This design was run with a modified .lib file in place of the original IHP SG13G2 PDK's. Gate delays, capacitances and power were changed (see the excerpt below), so these are not the results of the original IHP SG13G2. The PDK's .lef, .gds and wire RC files are unchanged.

### config.mk
export PLATFORM = ihp-sg13g2
export DESIGN_NAME = pulse_train_controller
export DESIGN_NICKNAME = d
export VERILOG_FILES = /design/src/rtl/pulse_train_controller.sv
export SDC_FILE = /design/constraint.sdc
export NUM_CORES = 1
export LEC_CHECK = 0
export ABC_AREA = 1
export BUFFER_PORTS_ARGS = -buffer_cell sg13g2_buf_2
export CAP_MARGIN = 20
export CORE_MARGIN = 22
export CORE_UTILIZATION = 35
export CTS_BUF_LIST = sg13g2_buf_4 sg13g2_buf_8
export DETAILED_ROUTE_END_ITERATION = 6
export LIB_FILES = /design/modified/sg13g2_stdcell_typ_1p20V_25C.lib
export SKIP_CTS_REPAIR_TIMING = 1
export SLEW_MARGIN = 5
export SYNTH_ARGS = -nofsm -noshare
export SYNTH_HDL_FRONTEND = slang
export SYNTH_SLANG_ARGS = --single-unit
### constraint.sdc
create_clock -name clock -period 2.7 [get_ports clock]
set_clock_uncertainty 0.15 [all_clocks]
set_input_delay 0.81 -clock clock [delete_from_list [all_inputs] [get_ports clock]]
set_output_delay 0.81 -clock clock [all_outputs]
set_load 0.05 [all_outputs]
### src/rtl/pulse_train_controller.sv
// Programmable pulse-train scheduler: N pulses of HIGH cycles separated by LOW-cycle gaps,
// with a start/done handshake and abort. Every output is a flop or a decode of the state register.
module pulse_train_controller #(
    parameter int COUNT_WIDTH  = 8,
    parameter int LENGTH_WIDTH = 8
) (
    input  logic                    clock,
    input  logic                    resetn,
    input  logic                    start,
    input  logic [COUNT_WIDTH-1:0]  pulse_count,
    input  logic [LENGTH_WIDTH-1:0] high_length,
    input  logic [LENGTH_WIDTH-1:0] low_length,
    input  logic                    abort,
    output logic                    start_ready,
    output logic                    busy,
    output logic                    pulse_out,
    output logic [COUNT_WIDTH-1:0]  pulses_done,
    output logic                    done,
    output logic                    aborted
);

    typedef enum logic [1:0] {
        IDLE   = 2'd0,
        HIGH   = 2'd1,
        LOW    = 2'd2,
        FINISH = 2'd3
    } state_t;

    localparam logic [COUNT_WIDTH-1:0]  CNT_ONE   = COUNT_WIDTH'(1);
    localparam logic [LENGTH_WIDTH-1:0] PHASE_ONE = LENGTH_WIDTH'(1);

    state_t                  state_q, state_d;
    logic [COUNT_WIDTH-1:0]  count_cfg_q, count_cfg_d;
    logic [LENGTH_WIDTH-1:0] high_cfg_q, high_cfg_d;
    logic [LENGTH_WIDTH-1:0] low_cfg_q, low_cfg_d;
    logic [LENGTH_WIDTH-1:0] phase_q, phase_d;
    logic [COUNT_WIDTH-1:0]  pulses_done_q, pulses_done_d;
    logic                    aborted_q, aborted_d;
    logic                    pulse_q;

    // True when the pulse now finishing its high phase is the final one of the train.
    // Comparing against cfg-1 avoids the overflow a pulses_done+1 compare would hit at all-ones.
    function automatic logic is_last_pulse(input logic [COUNT_WIDTH-1:0] completed,
                                           input logic [COUNT_WIDTH-1:0] cfg);
        return completed == (cfg - CNT_ONE);
    endfunction

    always_comb begin
        state_d       = state_q;
        count_cfg_d   = count_cfg_q;
        high_cfg_d    = high_cfg_q;
        low_cfg_d     = low_cfg_q;
        phase_d       = phase_q;
        pulses_done_d = pulses_done_q;
        aborted_d     = aborted_q;

        case (state_q)
            IDLE: begin
                // Start wins over a coincident abort: abort is simply not looked at here.
                if (start) begin
                    count_cfg_d   = pulse_count;
                    high_cfg_d    = high_length;
                    low_cfg_d     = low_length;
                    pulses_done_d = '0;
                    aborted_d     = 1'b0;
                    if (pulse_count == '0 || high_length == '0) begin
                        state_d = FINISH;
                    end else begin
                        state_d = HIGH;
                        phase_d = high_length;
                    end
                end
            end

            HIGH: begin
                if (abort) begin
                    state_d   = FINISH;
                    aborted_d = 1'b1;
                end else if (phase_q == PHASE_ONE) begin
                    pulses_done_d = pulses_done_q + CNT_ONE;
                    if (is_last_pulse(pulses_done_q, count_cfg_q)) begin
                        state_d = FINISH;
                    end else if (low_cfg_q != '0) begin
                        state_d = LOW;
                        phase_d = low_cfg_q;
                    end else begin
                        phase_d = high_cfg_q;
                    end
                end else begin
                    phase_d = phase_q - PHASE_ONE;
                end
            end

            LOW: begin
                if (abort) begin
                    state_d   = FINISH;
                    aborted_d = 1'b1;
                end else if (phase_q == PHASE_ONE) begin
                    state_d = HIGH;
                    phase_d = high_cfg_q;
                end else begin
                    phase_d = phase_q - PHASE_ONE;
                end
            end

            FINISH: begin
                state_d = IDLE;
            end

            default: begin
                state_d = IDLE;
            end
        endcase
    end

    always_ff @(posedge clock) begin
        if (!resetn) begin
            state_q       <= IDLE;
            pulses_done_q <= '0;
            aborted_q     <= 1'b0;
            pulse_q       <= 1'b0;
        end else begin
            state_q       <= state_d;
            pulses_done_q <= pulses_done_d;
            aborted_q     <= aborted_d;
            pulse_q       <= (state_d == HIGH);
        end
    end

    // Configuration and phase counter are only meaningful once a start has loaded them.
    always_ff @(posedge clock) begin
        count_cfg_q <= count_cfg_d;
        high_cfg_q  <= high_cfg_d;
        low_cfg_q   <= low_cfg_d;
        phase_q     <= phase_d;
    end

    assign start_ready = (state_q == IDLE);
    assign busy        = (state_q == HIGH) || (state_q == LOW);
    assign done        = (state_q == FINISH);
    assign pulse_out   = pulse_q;
    assign pulses_done = pulses_done_q;
    assign aborted     = aborted_q;

endmodule

### ihp-sg13g2_excerpts/config.mk
# From ihp-sg13g2/config.mk (excerpt)
# A value set with ?= is a default, which the design's own settings replace.
export DONT_USE_CELLS += \
sg13g2_lgcp_1 \
sg13g2_sighold \
sg13g2_slgcp_1 \
sg13g2_dfrbp_2
export MIN_ROUTING_LAYER    ?= Metal2
export MAX_ROUTING_LAYER    ?= Metal5
### ihp-sg13g2_excerpts/tech.lef
# From ihp-sg13g2/lef/sg13g2_tech.lef (excerpt)
LAYER Metal1
  TYPE ROUTING ;
  DIRECTION HORIZONTAL ;
  PITCH 0.42 ;
  WIDTH 0.16 ;
END Metal1
LAYER Metal2
  TYPE ROUTING ;
  DIRECTION VERTICAL ;
  PITCH 0.48 ;
  WIDTH 0.20 ;
END Metal2
LAYER Metal3
  TYPE ROUTING ;
  DIRECTION HORIZONTAL ;
  PITCH 0.42 ;
  WIDTH 0.20 ;
END Metal3
LAYER Metal4
  TYPE ROUTING ;
  DIRECTION VERTICAL ;
  PITCH 0.48 ;
  WIDTH 0.20 ;
END Metal4
LAYER Metal5
  TYPE ROUTING ;
  DIRECTION HORIZONTAL ;
  PITCH 0.42 ;
  WIDTH 0.20 ;
END Metal5
# From ihp-sg13g2/lef/sg13g2_stdcell.lef (excerpt)
SITE CoreSite
  CLASS CORE ;
  SIZE 0.48 BY 3.78 ;
END CoreSite
### ihp-sg13g2_excerpts/setRC.tcl
# From ihp-sg13g2/setRC.tcl (excerpt)
# Resistance in kohm and capacitance in pF, per um of wire. Final timing uses extracted values instead.
set_layer_rc -layer Metal2 -resistance 2.53519E-03 -capacitance 1.69121E-04
set_layer_rc -layer Metal3 -resistance 1.54329E-03 -capacitance 1.82832E-04
set_layer_rc -layer Metal4 -resistance 6.31424E-04 -capacitance 1.66454E-04
set_layer_rc -layer Metal5 -resistance 6.84051E-04 -capacitance 8.57431E-05
set_wire_rc -signal -resistance 2.07259E-03 -capacitance 1.73072E-04
set_wire_rc -clock -resistance 2.48603E-03 -capacitance 1.44812E-04
### ihp-sg13g2_excerpts/modified/cells.lib
/* modified .lib (not the original values) */
/* An excerpt, not the whole library; the values are the modified ones that the flow read. Cells:
   for some kinds of gate, the type with the most total area after synthesis of run 1. Some cells of
   the worst setup path after synthesis of run 1 are included. Delay tables are given for some arcs
   of that path, cut to the rows and columns near its slews and loads. Where several tables fit an
   arc's edges, the slowest sets its delay; tables that set no delay on this path are left out. The
   other tables are samples, cut to their first index points. Everything else is left out. */
/* /design/modified/sg13g2_stdcell_typ_1p20V_25C.lib (modified) */
library (sg13g2_stdcell_typ_1p20V_25C) {
  delay_model : table_lookup;
  capacitive_load_unit (1,pf);
  leakage_power_unit : "1pW";
  time_unit : "1ns";
  voltage_unit : "1V";
  nom_voltage : 1.2;
  power_lut_template (POWER_7x7ds1) {
    variable_1 : input_transition_time;
    variable_2 : total_output_net_capacitance;
  }
  lu_table_template (TIMING_DELAY_7x7ds1) {
    variable_1 : input_net_transition;
    variable_2 : total_output_net_capacitance;
  }
  power_lut_template (passive_POWER_7x1ds1) {
    variable_1 : input_transition_time;
  }
  cell (sg13g2_a21oi_1) {
    area : 9.072;
    cell_leakage_power : 140.807;
    pin (Y) {
      direction : "output";
      function : "!((A1*A2)+B1)";
      timing () {
        related_pin : "B1";
        timing_sense : negative_unate;
        timing_type : combinational;
        when : "(A1 * !A2)";
        cell_fall (TIMING_DELAY_7x7ds1) {
          index_1 ("0.174, 0.3294");
          index_2 ("0.001, 0.0234");
          values ( \
            "0.0767865, 0.213926", \
            "0.0973778, 0.285323" \
          );
        }
      }
    }
    pin (A1) {
      direction : "input";
      capacitance : 0.00295364;
      rise_capacitance : 0.0029262;
      fall_capacitance : 0.00298108;
    }
    pin (A2) {
      direction : "input";
      capacitance : 0.0029885;
      rise_capacitance : 0.0030339;
      fall_capacitance : 0.0029431;
    }
    pin (B1) {
      direction : "input";
      capacitance : 0.00282072;
      rise_capacitance : 0.00288982;
      fall_capacitance : 0.00275163;
    }
  }
  cell (sg13g2_and2_1) {
    area : 9.072;
    cell_leakage_power : 103.208;
    pin (X) {
      direction : "output";
      function : "(A*B)";
      timing () {
        related_pin : "A";
        timing_sense : positive_unate;
        timing_type : combinational;
        cell_rise (TIMING_DELAY_7x7ds1) {
          index_1 ("0.0186, 0.0966, 0.174");
          index_2 ("0.001, 0.0234");
          values ( \
            "0.0676235, 0.137784", \
            "0.100457, 0.17161", \
            "0.122003, 0.193999" \
          );
        }
      }
    }
    pin (A) {
      direction : "input";
      capacitance : 0.00302565;
      rise_capacitance : 0.0030278;
      fall_capacitance : 0.00302348;
    }
    pin (B) {
      direction : "input";
      capacitance : 0.00301798;
      rise_capacitance : 0.0030815;
      fall_capacitance : 0.00295446;
    }
  }
  cell (sg13g2_buf_8) {
    area : 23.5872;
    cell_leakage_power : 928.205;
    pin (X) {
      direction : "output";
      function : "A";
      timing () {
        related_pin : "A";
        timing_sense : positive_unate;
        timing_type : combinational;
        cell_rise (TIMING_DELAY_7x7ds1) {
          index_1 ("0.174, 0.3294, 0.6408");
          index_2 ("0.001, 0.1872");
          values ( \
            "0.126555, 0.207854", \
            "0.164613, 0.250687", \
            "0.217086, 0.313385" \
          );
        }
      }
    }
    pin (A) {
      direction : "input";
      capacitance : 0.0113068;
      rise_capacitance : 0.0114957;
      fall_capacitance : 0.011118;
    }
  }
  cell (sg13g2_dfrbpq_1) {
    area : 48.9888;
    cell_leakage_power : 704.512;
    pin (Q) {
      direction : "output";
      function : "IQ";
      timing () {
        related_pin : "CLK";
        timing_sense : non_unate;
        timing_type : rising_edge;
        cell_rise (TIMING_DELAY_7x7ds1) {
          index_1 ("0.0186, 0.0966");
          index_2 ("0.0234, 0.039, 0.0648");
          values ( \
            "0.332334, 0.397308, 0.505113", \
            "0.389553, 0.454701, 0.561969" \
          );
        }
      }
    }
    pin (CLK) {
      direction : "input";
      capacitance : 0.00376676;
      rise_capacitance : 0.00403832;
      fall_capacitance : 0.00344995;
      internal_power () {
        rise_power (passive_POWER_7x1ds1) {
          index_1 ("0.0186, 0.0966, 0.174");
          values ( \
            "0.00695948, 0.00671611, 0.00673275" \
          );
        }
      }
    }
    pin (D) {
      direction : "input";
      capacitance : 0.00193068;
      rise_capacitance : 0.00191696;
      fall_capacitance : 0.00194442;
    }
    pin (RESET_B) {
      direction : "input";
      capacitance : 0.00691786;
      rise_capacitance : 0.00693136;
      fall_capacitance : 0.0069066;
    }
    ff (IQ,IQN) {
      clear : "RESET_B'";
      clocked_on : "CLK";
      next_state : "D";
    }
  }
  cell (sg13g2_inv_1) {
    area : 5.4432;
    cell_leakage_power : 66.7834;
    pin (Y) {
      direction : "output";
      function : "!(A)";
      timing () {
        related_pin : "A";
        timing_sense : negative_unate;
        timing_type : combinational;
        cell_rise (TIMING_DELAY_7x7ds1) {
          index_1 ("0.0186, 0.0966, 0.174");
          index_2 ("0.001, 0.0234, 0.039");
          values ( \
            "0.0275567, 0.113762, 0.171704", \
            "0.0533768, 0.170688, 0.230938", \
            "0.0662755, 0.21578, 0.283058" \
          );
        }
      }
    }
    pin (A) {
      direction : "input";
      capacitance : 0.0040431;
      rise_capacitance : 0.00411607;
      fall_capacitance : 0.00397015;
    }
  }
  cell (sg13g2_mux2_1) {
    area : 18.144;
    cell_leakage_power : 238.949;
    pin (X) {
      direction : "output";
      function : "(!S*A0)+(S*A1)";
      timing () {
        related_pin : "S";
        timing_sense : negative_unate;
        timing_type : combinational;
        when : "(A0 * !A1)";
        cell_fall (TIMING_DELAY_7x7ds1) {
          index_1 ("0.0186, 0.0966, 0.174");
          index_2 ("0.001, 0.0234, 0.039");
          values ( \
            "0.11643, 0.171935, 0.202281", \
            "0.144473, 0.199917, 0.230367", \
            "0.162343, 0.217689, 0.248263" \
          );
        }
      }
    }
    pin (A0) {
      direction : "input";
      capacitance : 0.00375374;
      rise_capacitance : 0.00381106;
      fall_capacitance : 0.00369641;
    }
    pin (A1) {
      direction : "input";
      capacitance : 0.00389422;
      rise_capacitance : 0.00395132;
      fall_capacitance : 0.00383713;
    }
    pin (S) {
      direction : "input";
      capacitance : 0.00681792;
      rise_capacitance : 0.0068804;
      fall_capacitance : 0.00675544;
    }
  }
  cell (sg13g2_nand2_1) {
    area : 7.2576;
    cell_leakage_power : 95.0574;
    pin (Y) {
      direction : "output";
      function : "!(A*B)";
      timing () {
        related_pin : "A";
        timing_sense : negative_unate;
        timing_type : combinational;
        cell_rise (TIMING_DELAY_7x7ds1) {
          index_1 ("0.0186, 0.0966, 0.174");
          index_2 ("0.001, 0.0234, 0.039");
          values ( \
            "0.0233995, 0.0894661, 0.133999", \
            "0.0450168, 0.133398, 0.17952", \
            "0.0558047, 0.168207, 0.219837" \
          );
        }
      }
      internal_power () {
        related_pin : "B";
        rise_power (POWER_7x7ds1) {
          index_1 ("0.0186, 0.0966, 0.174");
          index_2 ("0.001, 0.0234");
          values ( \
            "0.00178388, 0.0019188", \
            "0.00164437, 0.00179431", \
            "0.00175076, 0.00173792" \
          );
        }
      }
    }
    pin (A) {
      direction : "input";
      capacitance : 0.00409802;
      rise_capacitance : 0.00415725;
      fall_capacitance : 0.00403879;
    }
    pin (B) {
      direction : "input";
      capacitance : 0.00422893;
      rise_capacitance : 0.00439636;
      fall_capacitance : 0.00406148;
    }
  }
  cell (sg13g2_nor2_1) {
    area : 7.2576;
    cell_leakage_power : 65.5096;
    pin (Y) {
      direction : "output";
      function : "!(A+B)";
      internal_power () {
        related_pin : "B";
        rise_power (POWER_7x7ds1) {
          index_1 ("0.0186, 0.0966, 0.174");
          index_2 ("0.001, 0.0234, 0.039");
          values ( \
            "0.00178203, 0.00211535, 0.00211735", \
            "0.00171549, 0.00191327, 0.00194161", \
            "0.00183842, 0.00189563, 0.00191082" \
          );
        }
      }
    }
    pin (A) {
      direction : "input";
      capacitance : 0.00291905;
      rise_capacitance : 0.00289169;
      fall_capacitance : 0.00294641;
    }
    pin (B) {
      direction : "input";
      capacitance : 0.0028023;
      rise_capacitance : 0.00287306;
      fall_capacitance : 0.00273153;
    }
  }
  cell (sg13g2_nor2b_2) {
    area : 12.7008;
    pin (Y) {
      direction : "output";
      function : "!(A+!B_N)";
      timing () {
        related_pin : "B_N";
        timing_sense : positive_unate;
        timing_type : combinational;
        cell_fall (TIMING_DELAY_7x7ds1) {
          index_1 ("0.0186, 0.0966");
          index_2 ("0.001, 0.0468, 0.078");
          values ( \
            "0.079156, 0.146648, 0.187474", \
            "0.120729, 0.189407, 0.23031" \
          );
        }
      }
    }
    pin (A) {
      direction : "input";
      capacitance : 0.00544478;
      rise_capacitance : 0.00559486;
      fall_capacitance : 0.00529472;
    }
    pin (B_N) {
      direction : "input";
      capacitance : 0.00257325;
      rise_capacitance : 0.00261602;
      fall_capacitance : 0.00253048;
    }
  }
  cell (sg13g2_o21ai_1) {
    area : 9.072;
    cell_leakage_power : 167.165;
    pin (Y) {
      direction : "output";
      function : "!((A1+A2)*B1)";
      timing () {
        related_pin : "A1";
        timing_sense : negative_unate;
        timing_type : combinational;
        cell_rise (TIMING_DELAY_7x7ds1) {
          index_1 ("0.0186, 0.0966, 0.174");
          index_2 ("0.001, 0.0234, 0.039");
          values ( \
            "0.0909044, 0.304133, 0.450138", \
            "0.129674, 0.348204, 0.494594", \
            "0.154882, 0.38592, 0.532847" \
          );
        }
      }
    }
    pin (A1) {
      direction : "input";
      capacitance : 0.00380985;
      rise_capacitance : 0.00391452;
      fall_capacitance : 0.00370518;
    }
    pin (A2) {
      direction : "input";
      capacitance : 0.00377488;
      rise_capacitance : 0.00398612;
      fall_capacitance : 0.00356364;
    }
    pin (B1) {
      direction : "input";
      capacitance : 0.00362688;
      rise_capacitance : 0.00372857;
      fall_capacitance : 0.00352519;
    }
  }
  cell (sg13g2_or2_1) {
    area : 9.072;
    cell_leakage_power : 167.747;
    pin (X) {
      direction : "output";
      function : "(A+B)";
      timing () {
        related_pin : "A";
        timing_sense : positive_unate;
        timing_type : combinational;
        cell_rise (TIMING_DELAY_7x7ds1) {
          index_1 ("0.0186, 0.0966");
          index_2 ("0.001, 0.0234");
          values ( \
            "0.0518574, 0.112554", \
            "0.086048, 0.147226" \
          );
        }
      }
    }
    pin (A) {
      direction : "input";
      capacitance : 0.00271563;
      rise_capacitance : 0.00270523;
      fall_capacitance : 0.00272601;
    }
    pin (B) {
      direction : "input";
      capacitance : 0.00252683;
      rise_capacitance : 0.00258386;
      fall_capacitance : 0.0024698;
    }
  }
  cell (sg13g2_tiehi) {
    area : 7.2576;
    cell_leakage_power : 47.0335;
    pin (L_HI) {
      direction : "output";
      function : "1";
    }
  }
  cell (sg13g2_xnor2_1) {
    area : 14.5152;
    cell_leakage_power : 142.18;
    pin (Y) {
      direction : "output";
      function : "!(A^B)";
    }
    pin (A) {
      direction : "input";
      capacitance : 0.00736454;
      rise_capacitance : 0.00740802;
      fall_capacitance : 0.00732107;
    }
    pin (B) {
      direction : "input";
      capacitance : 0.00666569;
      rise_capacitance : 0.00669359;
      fall_capacitance : 0.00663778;
    }
  }
  cell (sg13g2_xor2_1) {
    area : 14.5152;
    pin (X) {
      direction : "output";
      function : "(A^B)";
      timing () {
        related_pin : "A";
        timing_sense : positive_unate;
        timing_type : combinational;
        when : "!B";
        cell_rise (TIMING_DELAY_7x7ds1) {
          index_1 ("0.3294, 0.6408, 1.263");
          index_2 ("0.001, 0.0234");
          values ( \
            "0.267424, 0.474299", \
            "0.349823, 0.559386", \
            "0.4608, 0.679601" \
          );
        }
      }
    }
    pin (A) {
      direction : "input";
      capacitance : 0.0075263;
      rise_capacitance : 0.00761588;
      fall_capacitance : 0.00743671;
    }
    pin (B) {
      direction : "input";
      capacitance : 0.00672765;
      rise_capacitance : 0.00683397;
      fall_capacitance : 0.00662133;
    }
  }
}
Results with the modified .lib:
=== The excerpt's cells in the synthesized netlist of run 1 ===
{| class="wikitable"
|+ Cells by type
! cell !! count !! area (um2)
|-
| dfrbpq_1 || 44 || 2155.5
|-
| nand2_1 || 57 || 413.7
|-
| nor2_1 || 56 || 406.4
|-
| mux2_1 || 21 || 381.0
|-
| o21ai_1 || 22 || 199.6
|-
| inv_1 || 27 || 147.0
|-
| a21oi_1 || 13 || 117.9
|-
| buf_8 || 1 || 23.6
|-
| or2_1 || 2 || 18.1
|-
| xnor2_1 || 1 || 14.5
|-
| xor2_1 || 1 || 14.5
|-
| nor2b_2 || 1 || 12.7
|-
| and2_1 || 1 || 9.1
|-
| tiehi || 1 || 7.3
|-
| other types (15) || 72 || 729.0
|-
| all cells || 320 || 4649.9
|}

=== Cell delays on the worst setup path before layout of run 1 ===
OpenSTA, ideal clock, no wires.

* Path type: register to register
* Launch clock arrival: 0.0000 ns

{| class="wikitable"
|+ Arcs
! cell !! timing arc !! edges !! input transition (ns) !! load capacitance (pF) !! arc delay (ns) !! output arrival (ns)
|-
| dfrbpq_1 || CLK to Q || rise to rise || 0.0000 || 0.0627 || 0.4828 || 0.4828
|-
| xor2_1 || A to X || rise to rise || 0.3910 || 0.0084 || 0.3523 || 0.8351
|-
| a21oi_1 || B1 to Y || rise to fall || 0.2111 || 0.0082 || 0.1294 || 0.9645
|-
| nor3_1 || B to Y || fall to rise || 0.1158 || 0.0055 || 0.1603 || 1.1248
|-
| nor2_2 || A to Y || rise to fall || 0.1315 || 0.0066 || 0.0764 || 1.2011
|-
| nor2b_2 || B_N to Y || fall to fall || 0.0479 || 0.0085 || 0.1059 || 1.3070
|-
| a21oi_2 || A1 to Y || fall to rise || 0.0357 || 0.0335 || 0.2010 || 1.5080
|-
| buf_8 || A to X || rise to rise || 0.2274 || 0.0474 || 0.1603 || 1.6682
|-
| mux2_1 || S to X || rise to fall || 0.0486 || 0.0019 || 0.1296 || 1.7978
|}

* Arrival: 1.7978 ns
* Required time: 2.3688 ns
* Setup slack: 0.5710 ns

Results with the modified .lib:
==> results of run 1 <==
==> how the worst min path moves through the flow <==
stage / startpoint / endpoint / slack [ns] / cells after the start
global placement: high_cfg_q[7] / high_cfg_q[7] / 0.25 / 1
global route: high_cfg_q[1] / high_cfg_q[1] / 0.31 / 1
floorplan: high_cfg_q[1] / high_cfg_q[1] / 0.24 / 1
detailed placement: high_cfg_q[1] / high_cfg_q[1] / 0.26 / 1
CTS: high_cfg_q[1] / high_cfg_q[1] / 0.28 / 1
finish: high_cfg_q[1] / high_cfg_q[1] / 0.28 / 1
==> through the flow <==
| stage | hold slack, ns | worst slack, ns | total power, mW | cells |
|---|---|---|---|---|
| after global placement | 0.253 | 0.340 | 1.12 | 407 |
| after global routing | 0.305 | 0.138 | 1.51 | 420 |
| after floorplan | 0.241 | 0.571 | 1.03 | 363 |
| final | 0.284 | 0.267 | 1.42 | 420 |
| after detailed placement | 0.257 | 0.331 | 1.13 | 407 |
| after CTS | 0.285 | 0.235 | 1.43 | 420 |
==> power groups by stage <==
stage                     logic [mW]  clock network (mW)  registers (mW)
after floorplan                0.308                   0           0.722
after global placement         0.385                   0           0.735
after detailed placement       0.391                   0           0.738
after CTS                      0.394               0.306           0.730
after global routing           0.441               0.330           0.741
final                          0.394               0.296           0.728
==> layout make-up <==
| class | instances | area [um^2] | share of cell area |
|---|---|---|---|
| timing repair buffer | 50 | 437 | 0.0797 |
| inverter | 29 | 161 | 0.0294 |
| tie | 44 | 319 | 0.0582 |
| sequential | 44 | 2160 | 0.393 |
| multi-input combinational | 240 | 2260 | 0.412 |
| clock buffer | 9 | 131 | 0.0238 |
| clock inverter | 4 | 21.8 | 0.00397 |
==> placed cells by master (no fill, tap or decap), drive strengths merged <==
cell type / synthesis / layout
a22oi: 10 / 10
nor2: 63 / 63
nor2b: 5 / 5
nor3: 13 / 13
nor4: 6 / 6
dfrbpq: 44 / 44
nand2b: 8 / 8
inv: 29 / 33
or2: 2 / 2
xnor2: 1 / 1
a21oi: 14 / 14
tiehi: 1 / 44
nand3: 12 / 12
and2: 1 / 1
buf: 6 / 59
mux2: 21 / 21
nand2: 60 / 60
xor2: 1 / 1
o21ai: 22 / 22
nand4: 1 / 1
==> per-layer routing <==
| layer | vias to the layer above | GRT usage | wire, um |
|---|---|---|---|
| Metal2 | 986 | 0.121 | 4660 |
| Metal5 | - | 0 | 0 |
| Metal4 | 0 | 0.000178 | 202 |
| Metal3 | 46 | 0.0775 | 3810 |
| Metal1 | 1243 | - | - |
==> registers in the layout, summed over array words and instances, names as in the netlist <==
signal and count:
low_cfg_q 8, count_cfg_q 8, high_cfg_q 8, state_q 2, pulse_out 1, phase_q 8
pulses_done 8, aborted 1
==> worst max-delay path, delay by kind of cell, from the launching register on <==
family,cells,cell delay (ns)
simple gates,2,0.41
buf+inv,3,0.49
flops,1,0.31
==> logic make-up (layout without fill, tap and decap cells) <==
logic type             after synthesis  in the layout
AND/OR/NAND/NOR                    171            171
other                                1             44
buffers and inverters               35             92
flip-flops                          44             44
XOR/XNOR                             2              2
multiplexers                        21             21
AO/OA/AOI/OAI                       46             46
==> metrics.md, run 1 <==
| Metric | Value |
|---|---|
| Synth top area share | 0.464 |
| Remaining DRCs | 0 |
| Largest net degree at the start of global routing | 9 |
| DR pass1 iterations | 4 |
| Top cells by count, synth | nand2_1, nor2_1, dfrbpq_1 |
| Ranking of synthesized cells by area | dfrbpq_1, nand2_1, nor2_1 |
| Clock slew at reported path FFs | 0.06 ns |
| Post-DP HPWL | 7230 um |
| Vias in the first global route | 2419 |
| Pins over their fanout limit | 0 |
| Nets | 446 |
| Crit path cell chain | inv_1 > nor2_1 > nor2_1 > inv_1 > buf_2 |
| # setup viols final | 0 |
| Core Area | 13000 um^2 |
| Post-synthesis mux area share | 0.0819 |
| Synth warn | 1 |
| Synth unique cells | 29 |
| I/O pin cnt | 41 |
| Fillers | 838 |
| Synth area leader | dfrbpq_1 |
| Starting DRC count in detailed routing | 93 |
| Max Clock Freq | 411 MHz |
| Final hold vios | 0 |
| CP required | 1.74 ns |
| Max-Cap Viols | 0 |
| Detail Route Antenna Nets | 0 |
| Sw power | 0.500 mW |
| Post-synthesis xor/xnor area fraction | 0.00624 |
| Clock Latency Late Sink | 0.27 ns |
| Area grow syn2layout | 18.0% |
| Share of layout cells above drive strength 1 | 0.164 |
| Routability cong. | 0.508 |
| Initial antenna violation count | 0 |
| Final Max Tran Viols | 0 |
| Worst r2r dst | phase_q[0] |
| CP Class | register to primary output |
| Placed Area | 5340 um^2 |
| Final Util | 0.422 |
| Simple-Gate Fraction of Synth Area | 0.304 |
| Min Tclk post-route | 2.43 ns |
| Synthesized area per cell | 14.5 um^2 |
| Sequential power share | 0.513 |
| Via density | 5.42 |
| Status | completed |
| Htree depth | 3 |
| Power per Cell Area | 258 nW/um^2 |
| Std cell rows | 30 |
| CTS tree | built |
| First-pass GRT wire length | 14200 um |
| CP arrival | 1.47 ns |
| Detailed-route via count | 2275 |
| Remaining Overflow, GRT | 0 |
| Hold Path Class | register to register |
| Non-Filler Cell Area, Final | 5490 um^2 |
| Worst Reg-to-Reg Cells | 13 |
| Full die area | 25400 um^2 |
| Synthesized flop and latch total | 44 |
| Cells after Synth | 320 |
| WL per Instance | 20.6 um |
| Clock power share | 0.209 |
| Critical path endpoint | busy |
| Pint | 0.917 mW |
| Largest family of logic cells by synthesized area | simple AND/OR/NAND/NOR gates |
| FF-to-FF Start | count_cfg_q[0] |
| Root buffer cell | buf_4 |
| RSZ-0062 raised after global routing | false |
| Clk sinks | 44 |
| Top_reg_cell synth | dfrbpq_1 |
| Post-synthesis sequential area ratio | 0.464 |
| Comb pwr share | 0.278 |
| CP Max Fanout | 5 |
| Setup TNS | 0 ns |
| Post-Syn Area | 4650 um^2 |
| Port bufs | 40 |
| Antenna diodes | 0 |
| Relative slew margins | 0.866 |
| Worst Setup SP | state_q[0] |
| R2R Setup Slk | 0.48 ns |
| CTS buffer count | 9 |
| Slowest-stage cell, CP | dfrbpq_1 |
| Tapcell count | 0 |
| Drt total wl | 8670 um |
| All-Layer GR Usage | 0.0485 |
| CP startpoint kind | register |
| Compound-Gate Fraction of Synth Area | 0.0947 |
| Crit. End Element | primary output |
| Leak Pwr | 420 nW |
| Sw frac | 0.353 |
| CTS Buffer Depth | 2 |
| Most common cell in the netlist | nand2_1 |
| Slowest stage delay, CP | 0.31 ns |
| VDD IR-drop max | 2.32 mV |
| Die W | 159 um |
| Chip height | 159 um |
| Tcrit/Tclk final | 0.901 |
| Least-Margin Pin Slew | 0.337 ns |
| Starting Density | 0.357 |
(Power assumes the default switching activity.)
==> run 2, diff against run 1 <==
- CORE_MARGIN: 22 -> not set
Results with the modified .lib:
==> run 2 against run 1 <==
Wire length down 2.2%; utilization about the same; register-to-register slack about the same; maximum frequency up 2.7%; non-clock buffer count up 1; global-route usage up 0.52 points; combinational power about the same.
==> metrics.md, run 2 (synthesized netlist as in run 1, its figures left out) <==
| Metric | Value |
|---|---|
| Sw frac | 0.351 (was 0.353) |
| Die W | 150 um (was 159 um) |
| CP arrival | 1.41 ns (was 1.47 ns) |
| Sw power | 0.496 mW (was 0.500 mW) |
| Largest net degree at the start of global routing | 9 (unchanged) |
| DR pass1 iterations | 4 (unchanged) |
| Clk sinks | 44 (unchanged) |
| Slowest-stage cell, CP | dfrbpq_1 (unchanged) |
| Std cell rows | 30 (unchanged) |
| Crit path cell chain | inv_1 > nor2_1 > nor2_1 > inv_1 > buf_2 (unchanged) |
| Comb pwr share | 0.278 (about the same) |
| CP required | 1.74 ns (about the same) |
| Least-Margin Pin Slew | 0.326 ns (was 0.337 ns) |
| VDD IR-drop max | 4.03 mV (was 2.32 mV) |
| Core Area | 13000 um^2 (unchanged) |
| Most common cell after layout, fill and taps aside | nand2_1 (unchanged) |
| Share of layout cells above drive strength 1 | 0.162 (was 0.164) |
| Starting DRC count in detailed routing | 107 (was 93) |
| Slowest stage delay, CP | 0.31 ns (about the same) |
| I/O pin cnt | 41 (unchanged) |
| Relative slew margins | 0.870 (was 0.866) |
| Hold Path Class | register to register (unchanged) |
| Min Tclk post-route | 2.37 ns (was 2.43 ns) |
| CP Class | register to primary output (unchanged) |
| Remaining DRCs | 0 (unchanged) |
| Pint | 0.917 mW (about the same) |
| CP startpoint kind | register (unchanged) |
| Placed cell count | 408 (was 407) |
| CTS buffer count | 9 (unchanged) |
| Post-DP HPWL | 7080 um (was 7230 um) |
| Max-Cap Viols | 0 (unchanged) |
| Tapcell count | 0 (unchanged) |
| Final instance count without filler cells | 421 (was 420) |
| RSZ-0062 raised after global routing | false (unchanged) |
| Crit. End Element | primary output (unchanged) |
| CTS tree | built (unchanged) |
| Pins over their fanout limit | 0 (unchanged) |
| CTS Buffer Depth | 2 (unchanged) |
| Leak Pwr | 421 nW (was 420 nW) |
| Vias in the first global route | 2331 (was 2419) |
| Delay-heaviest family, CP | buffers and inverters (unchanged) |
| Drt total wl | 8480 um (was 8670 um) |
| Final Max Tran Viols | 0 (unchanged) |
| Area grow syn2layout | 18.1% (was 18.0%) |
| Detail Route Antenna Nets | 0 (unchanged) |
| WL per Instance | 20.1 um (was 20.6 um) |
| Via density | 5.41 (was 5.42) |
| CP bufs+invs | 3 (unchanged) |
| Starting Density | 0.357 (unchanged) |
| Root buffer cell | buf_4 (unchanged) |
| Chip height | 150 um (was 159 um) |
| Full die area | 22600 um^2 (was 25400 um^2) |
| First-pass GRT wire length | 13800 um (was 14200 um) |
| Status | completed (unchanged) |
| Tcrit/Tclk final | 0.878 (was 0.901) |
| Htree depth | 3 (unchanged) |
| Antenna diodes | 0 (unchanged) |
| Setup TNS | 0 ns (unchanged) |
| All-Layer GR Usage | 0.0537 (was 0.0485) |
| Clock power share | 0.207 (was 0.209) |
| CP Max Fanout | 5 (unchanged) |
| Nets | 447 (was 446) |
| Initial antenna violation count | 0 (unchanged) |
| Remaining Overflow, GRT | 0 (unchanged) |
| Power per Cell Area | 257 nW/um^2 (was 258 nW/um^2) |
| Clock slew at reported path FFs | 0.06 ns (about the same) |
| Detailed-route via count | 2278 (was 2275) |
| Port bufs | 40 (unchanged) |
| Clock Latency Late Sink | 0.27 ns (about the same) |
| Final hold vios | 0 (unchanged) |
| Sequential power share | 0.515 (was 0.513) |
| Most frequent cells in the layout | nand2_1, nor2_1, dfrbpq_1, tiehi, buf_2 (unchanged) |
| Routability cong. | 0.474 (was 0.508) |
| # setup viols final | 0 (unchanged) |
| Max Clock Freq | 422 MHz (was 411 MHz) |
run 2: cell count changes in the layout (fill, tap and decap cells not counted):
| cell | change |
|---|---|
| buf_1 | +2 |
| buf_2 | -1 |
run 2: final cells by class:
type                            count  area (um^2)
Clock buffer                        9          131
Clock inverter                      4         21.8
Fill cell                         828         7520
Inverter                           29          161
Multi-Input combinational cell    240         2260
Sequential cell                    44         2160
Tie cell                           44          319
Timing Repair Buffer               51          443
run 2: worst paths after layout:
check	from	endpoint	slack (ns)	cells after the start
max	state_q[0]	busy	0.33	5
min	high_cfg_q[1]	high_cfg_q[1]	0.28	1
max reg2reg	count_cfg_q[0]	phase_q[2]	0.47	13
min reg2reg	high_cfg_q[1]	high_cfg_q[1]	0.28	1
run 2: through the flow:
stage	worst slack, ns	total power, mW	hold WS [ns]	area, um^2	util
2_1_floorplan	0.571	1.03	0.241	4960	-
3_3_place_gp	0.340	1.12	0.253	5340	0.411
3_5_place_dp	0.304	1.13	0.256	5340	0.411
4_1_cts	0.266	1.43	0.283	5490	0.422
5_1_grt	0.127	1.52	0.298	5490	0.422
6_report	0.330	1.41	0.281	5490	0.422
run 2: routing by layer:
layer	track usage	wire length [um]	vias to the layer above
Metal1	-	-	1249
Metal2	0.134	4640	995
Metal3	0.0864	3670	34
Metal4	0	174	0
Metal5	0	0	-
run 2: power groups by stage:
| stage | Sequential (mW) | Clock, mW | Combinational, mW |
|---|---|---|---|
| after floorplan | 0.722 | 0 | 0.308 |
| after global placement | 0.734 | 0 | 0.384 |
| after detailed placement | 0.739 | 0 | 0.391 |
| after CTS | 0.731 | 0.304 | 0.394 |
| after global routing | 0.742 | 0.333 | 0.442 |
| final | 0.729 | 0.293 | 0.392 |
==> run 3, diff against run 2 <==
- ABC_AREA: 1 -> not set
- clock period: 2.7 -> 3.07 ns (I/O delays scaled with it)
Results with the modified .lib:
==> run 3 against run 2 <==
Worst hold slack got worse by 0.0035 ns; global-route usage increased by 0.34 points; setup slack improved by 0.089 ns; register-to-register slack lost 0.05 ns; clock power shrank 11%; utilization rose by 1.0 points; final cell count decreased by 15%; count of clock-buffer cells in the layout unchanged; combinational power shrank 36%; largest power group unchanged; highest routed layer unchanged.
==> metrics.md, run 3 <==
| Metric | Value |
|---|---|
| First-pass GRT wire length | 14100 um (was 13800 um) |
| Leak Pwr | 397 nW (was 421 nW) |
| Via density | 5.77 (was 5.41) |
| CTS buffer count | 9 (unchanged) |
| CTS tree | built (unchanged) |
| Max Clock Freq | 377 MHz |
| Clock power share | 0.227 (was 0.207) |
| Final instance count without filler cells | 359 (was 421) |
| Antenna diodes | 0 (unchanged) |
| Final Util | 0.433 (was 0.422) |
| CP arrival | 2.61 ns (was 1.41 ns) |
| Most frequent cells in the layout | dfrbpq_1, tiehi, buf_2, mux2_1, nor2_1 (was nand2_1, nor2_1, dfrbpq_1, tiehi, buf_2) |
| Max-Cap Viols | 0 (unchanged) |
| Post-DP HPWL | 6970 um (was 7080 um) |
| Largest net degree at the start of global routing | 9 (unchanged) |
| Clock slew at reported path FFs | 0.06 ns (about the same) |
| Setup ws final | 0.419 ns (was 0.330 ns) |
| Root buffer cell | buf_4 (unchanged) |
| Most common cell in the netlist | dfrbpq_1 (was nand2_1) |
| Worst r2r dst | phase_q[2] (unchanged) |
| CTS Buffer Depth | 2 (unchanged) |
| R2R Setup Slk | 0.42 ns (was 0.47 ns) |
| Final Total Pwr | 1.16 mW (was 1.41 mW) |
| Nets | 385 (was 447) |
| FF/Latch Area | 2160 um^2 (unchanged) |
| Remaining Overflow, GRT | 0 (unchanged) |
| FF-to-FF Start | pulses_done[3] (was count_cfg_q[0]) |
| Initial antenna violation count | 0 (unchanged) |
| Worst Hold Path EP | high_cfg_q[6] (was high_cfg_q[1]) |
| Min Tclk post-route | 2.65 ns |
| Relative slew margins | 0.740 (was 0.870) |
| Htree depth | 3 (unchanged) |
| Comb pwr share | 0.215 (was 0.278) |
| Fillers | 782 (was 828) |
| Synth warn | 1 (unchanged) |
| Pint | 0.780 mW (was 0.917 mW) |
| RSZ-0062 raised after global routing | false (unchanged) |
| Setup TNS | 0 ns (unchanged) |
| Remaining DRCs | 0 (unchanged) |
| Cells after Synth | 259 (was 320) |
| Power per Cell Area | 214 nW/um^2 (was 257 nW/um^2) |
| CP startpoint kind | register (unchanged) |
| Detailed-route via count | 2070 (was 2278) |
| All-Layer GR Usage | 0.0571 (was 0.0537) |
| Sequential power share | 0.558 (was 0.515) |
| Status | completed (unchanged) |
| Synth area leader | dfrbpq_1 (unchanged) |
| Final Max Tran Viols | 0 (unchanged) |
| Die W | 149 um (was 150 um) |
| CP Class | register to register (was register to primary output) |
| Worst slack at placement | 0.257 ns (was 0.304 ns) |
| Std cell rows | 29 (was 30) |
| Area grow syn2layout | 18.5% (was 18.1%) |
| Sw frac | 0.325 (was 0.351) |
| Ranking of synthesized cells by area | dfrbpq_1, mux2_1, o21ai_1 (was dfrbpq_1, nand2_1, nor2_1) |
| Core Area | 12500 um^2 (was 13000 um^2) |
| Post-synthesis sequential area ratio | 0.474 (was 0.464) |
| Share of layout cells above drive strength 1 | 0.153 (was 0.162) |
| Sw power | 0.376 mW (was 0.496 mW) |
| Tcrit/Tclk final | 0.863 |
| Clk sinks | 44 (unchanged) |
| Chip height | 149 um (was 150 um) |
| Synthesized area per cell | 17.6 um^2 (was 14.5 um^2) |
| Multi-input logic area | 2260 um^2 (about the same) |
| Pins over their fanout limit | 0 (unchanged) |
| Top_reg_cell synth | dfrbpq_1 (unchanged) |
| Drt total wl | 8820 um (was 8480 um) |
| VDD IR-drop max | 1.49 mV (was 4.03 mV) |
| Placed cell count | 346 (was 408) |
| Vias in the first global route | 2187 (was 2331) |
| Worst Reg-to-Reg Cells | 7 (was 13) |
| Synth top area share | 0.474 (was 0.464) |
| Least-Margin Pin Slew | 0.653 ns (was 0.326 ns) |
| Full die area | 22200 um^2 (was 22600 um^2) |
| Starting DRC count in detailed routing | 106 (was 107) |
| Final hold vios | 0 (unchanged) |
| # setup viols final | 0 (unchanged) |
| Detail Route Antenna Nets | 0 (unchanged) |
| CP Max Fanout | 6 (was 5) |
| Crit. End Element | register (was primary output) |
| Tapcell count | 0 (unchanged) |
| Worst Hold Depth | 1 (unchanged) |
| DR pass1 iterations | 4 (unchanged) |
| I/O pin cnt | 41 (unchanged) |
| Port bufs | 40 (unchanged) |
| Worst Setup SP | pulses_done[3] (was state_q[0]) |
| Routability cong. | 0.480 (was 0.474) |
| Top cells by count, synth | dfrbpq_1, mux2_1, nor2_1 (was nand2_1, nor2_1, dfrbpq_1) |
| Post-Syn Area | 4550 um^2 (was 4650 um^2) |
| Hold Path Origin | high_cfg_q[6] (was high_cfg_q[1]) |
| Synthesized flop and latch total | 44 (unchanged) |
| Clock Latency Late Sink | 0.27 ns (about the same) |
| Starting Density | 0.365 (was 0.357) |
| WL per Instance | 24.6 um (was 20.1 um) |
| CP required | 3.03 ns (was 1.74 ns) |
| Hold Path Class | register to register (unchanged) |
| Synth unique cells | 31 (was 29) |
-- run 3: worst max path at each step --
stage | to | slack (ns) | depth (start not counted)
floorplan | busy | 0.77 | 3
global placement | phase_q[2] | 0.36 | 8
detailed placement | phase_q[2] | 0.26 | 8
CTS | phase_q[1] | 0.40 | 7
global route | phase_q[1] | 0.21 | 7
finish | phase_q[2] | 0.42 | 7
-- run 3: per-stage QoR --
stage / area (um^2) / hold slack, ns
finish: 5390 / 0.277
global route: 5390 / 0.295
CTS: 5390 / 0.282
detailed placement: 5240 / 0.258
global placement: 5240 / 0.256
floorplan: 4860 / 0.241
-- run 3: area by class of cell --
type	instances	share of cell area
multi-input combinational	196	0.420
sequential	44	0.400
timing repair buffer	51	0.0821
tie	44	0.0592
clock buffer	9	0.0242
inverter	11	0.0111
clock inverter	4	0.00404
-- run 3: power groups by stage --
stage	combinational [mW]	clock, mW	sequential, mW
after floorplan	0.190	0	0.634
after global placement	0.242	0	0.651
after detailed placement	0.247	0	0.653
after CTS	0.248	0.272	0.645
after global routing	0.277	0.297	0.659
final	0.249	0.262	0.645
-- run 3: metal layers --
metal	GRT usage	vias to the layer above	wire [um]
Metal4	0	0	163
Metal1	-	1124	-
Metal5	0	-	0
Metal3	0.0916	33	3930
Metal2	0.142	913	4730
-- run 3: worst max-delay path: stages, from the launching register on --
cell and delay, ns:
dfrbpq_1 0.41, xnor2_1 0.32, mux2_1 0.18, o21ai_1 0.14, nand4_1 0.24, o21ai_1 0.62, buf_1 0.26, mux2_1 0.15
-- run 3: kinds of logic (layout without fill, tap and decap cells) --
group,count (synthesis),in the layout,synth area share
buffers and inverters,18,75,0.0275
xor gates and xnor gates,13,13,0.0415
AOI/OAI and AO/OA,47,47,0.111
and+or+nand+nor,103,103,0.214
DFF,44,44,0.474
other,1,44,0.00159
muxes,33,33,0.132
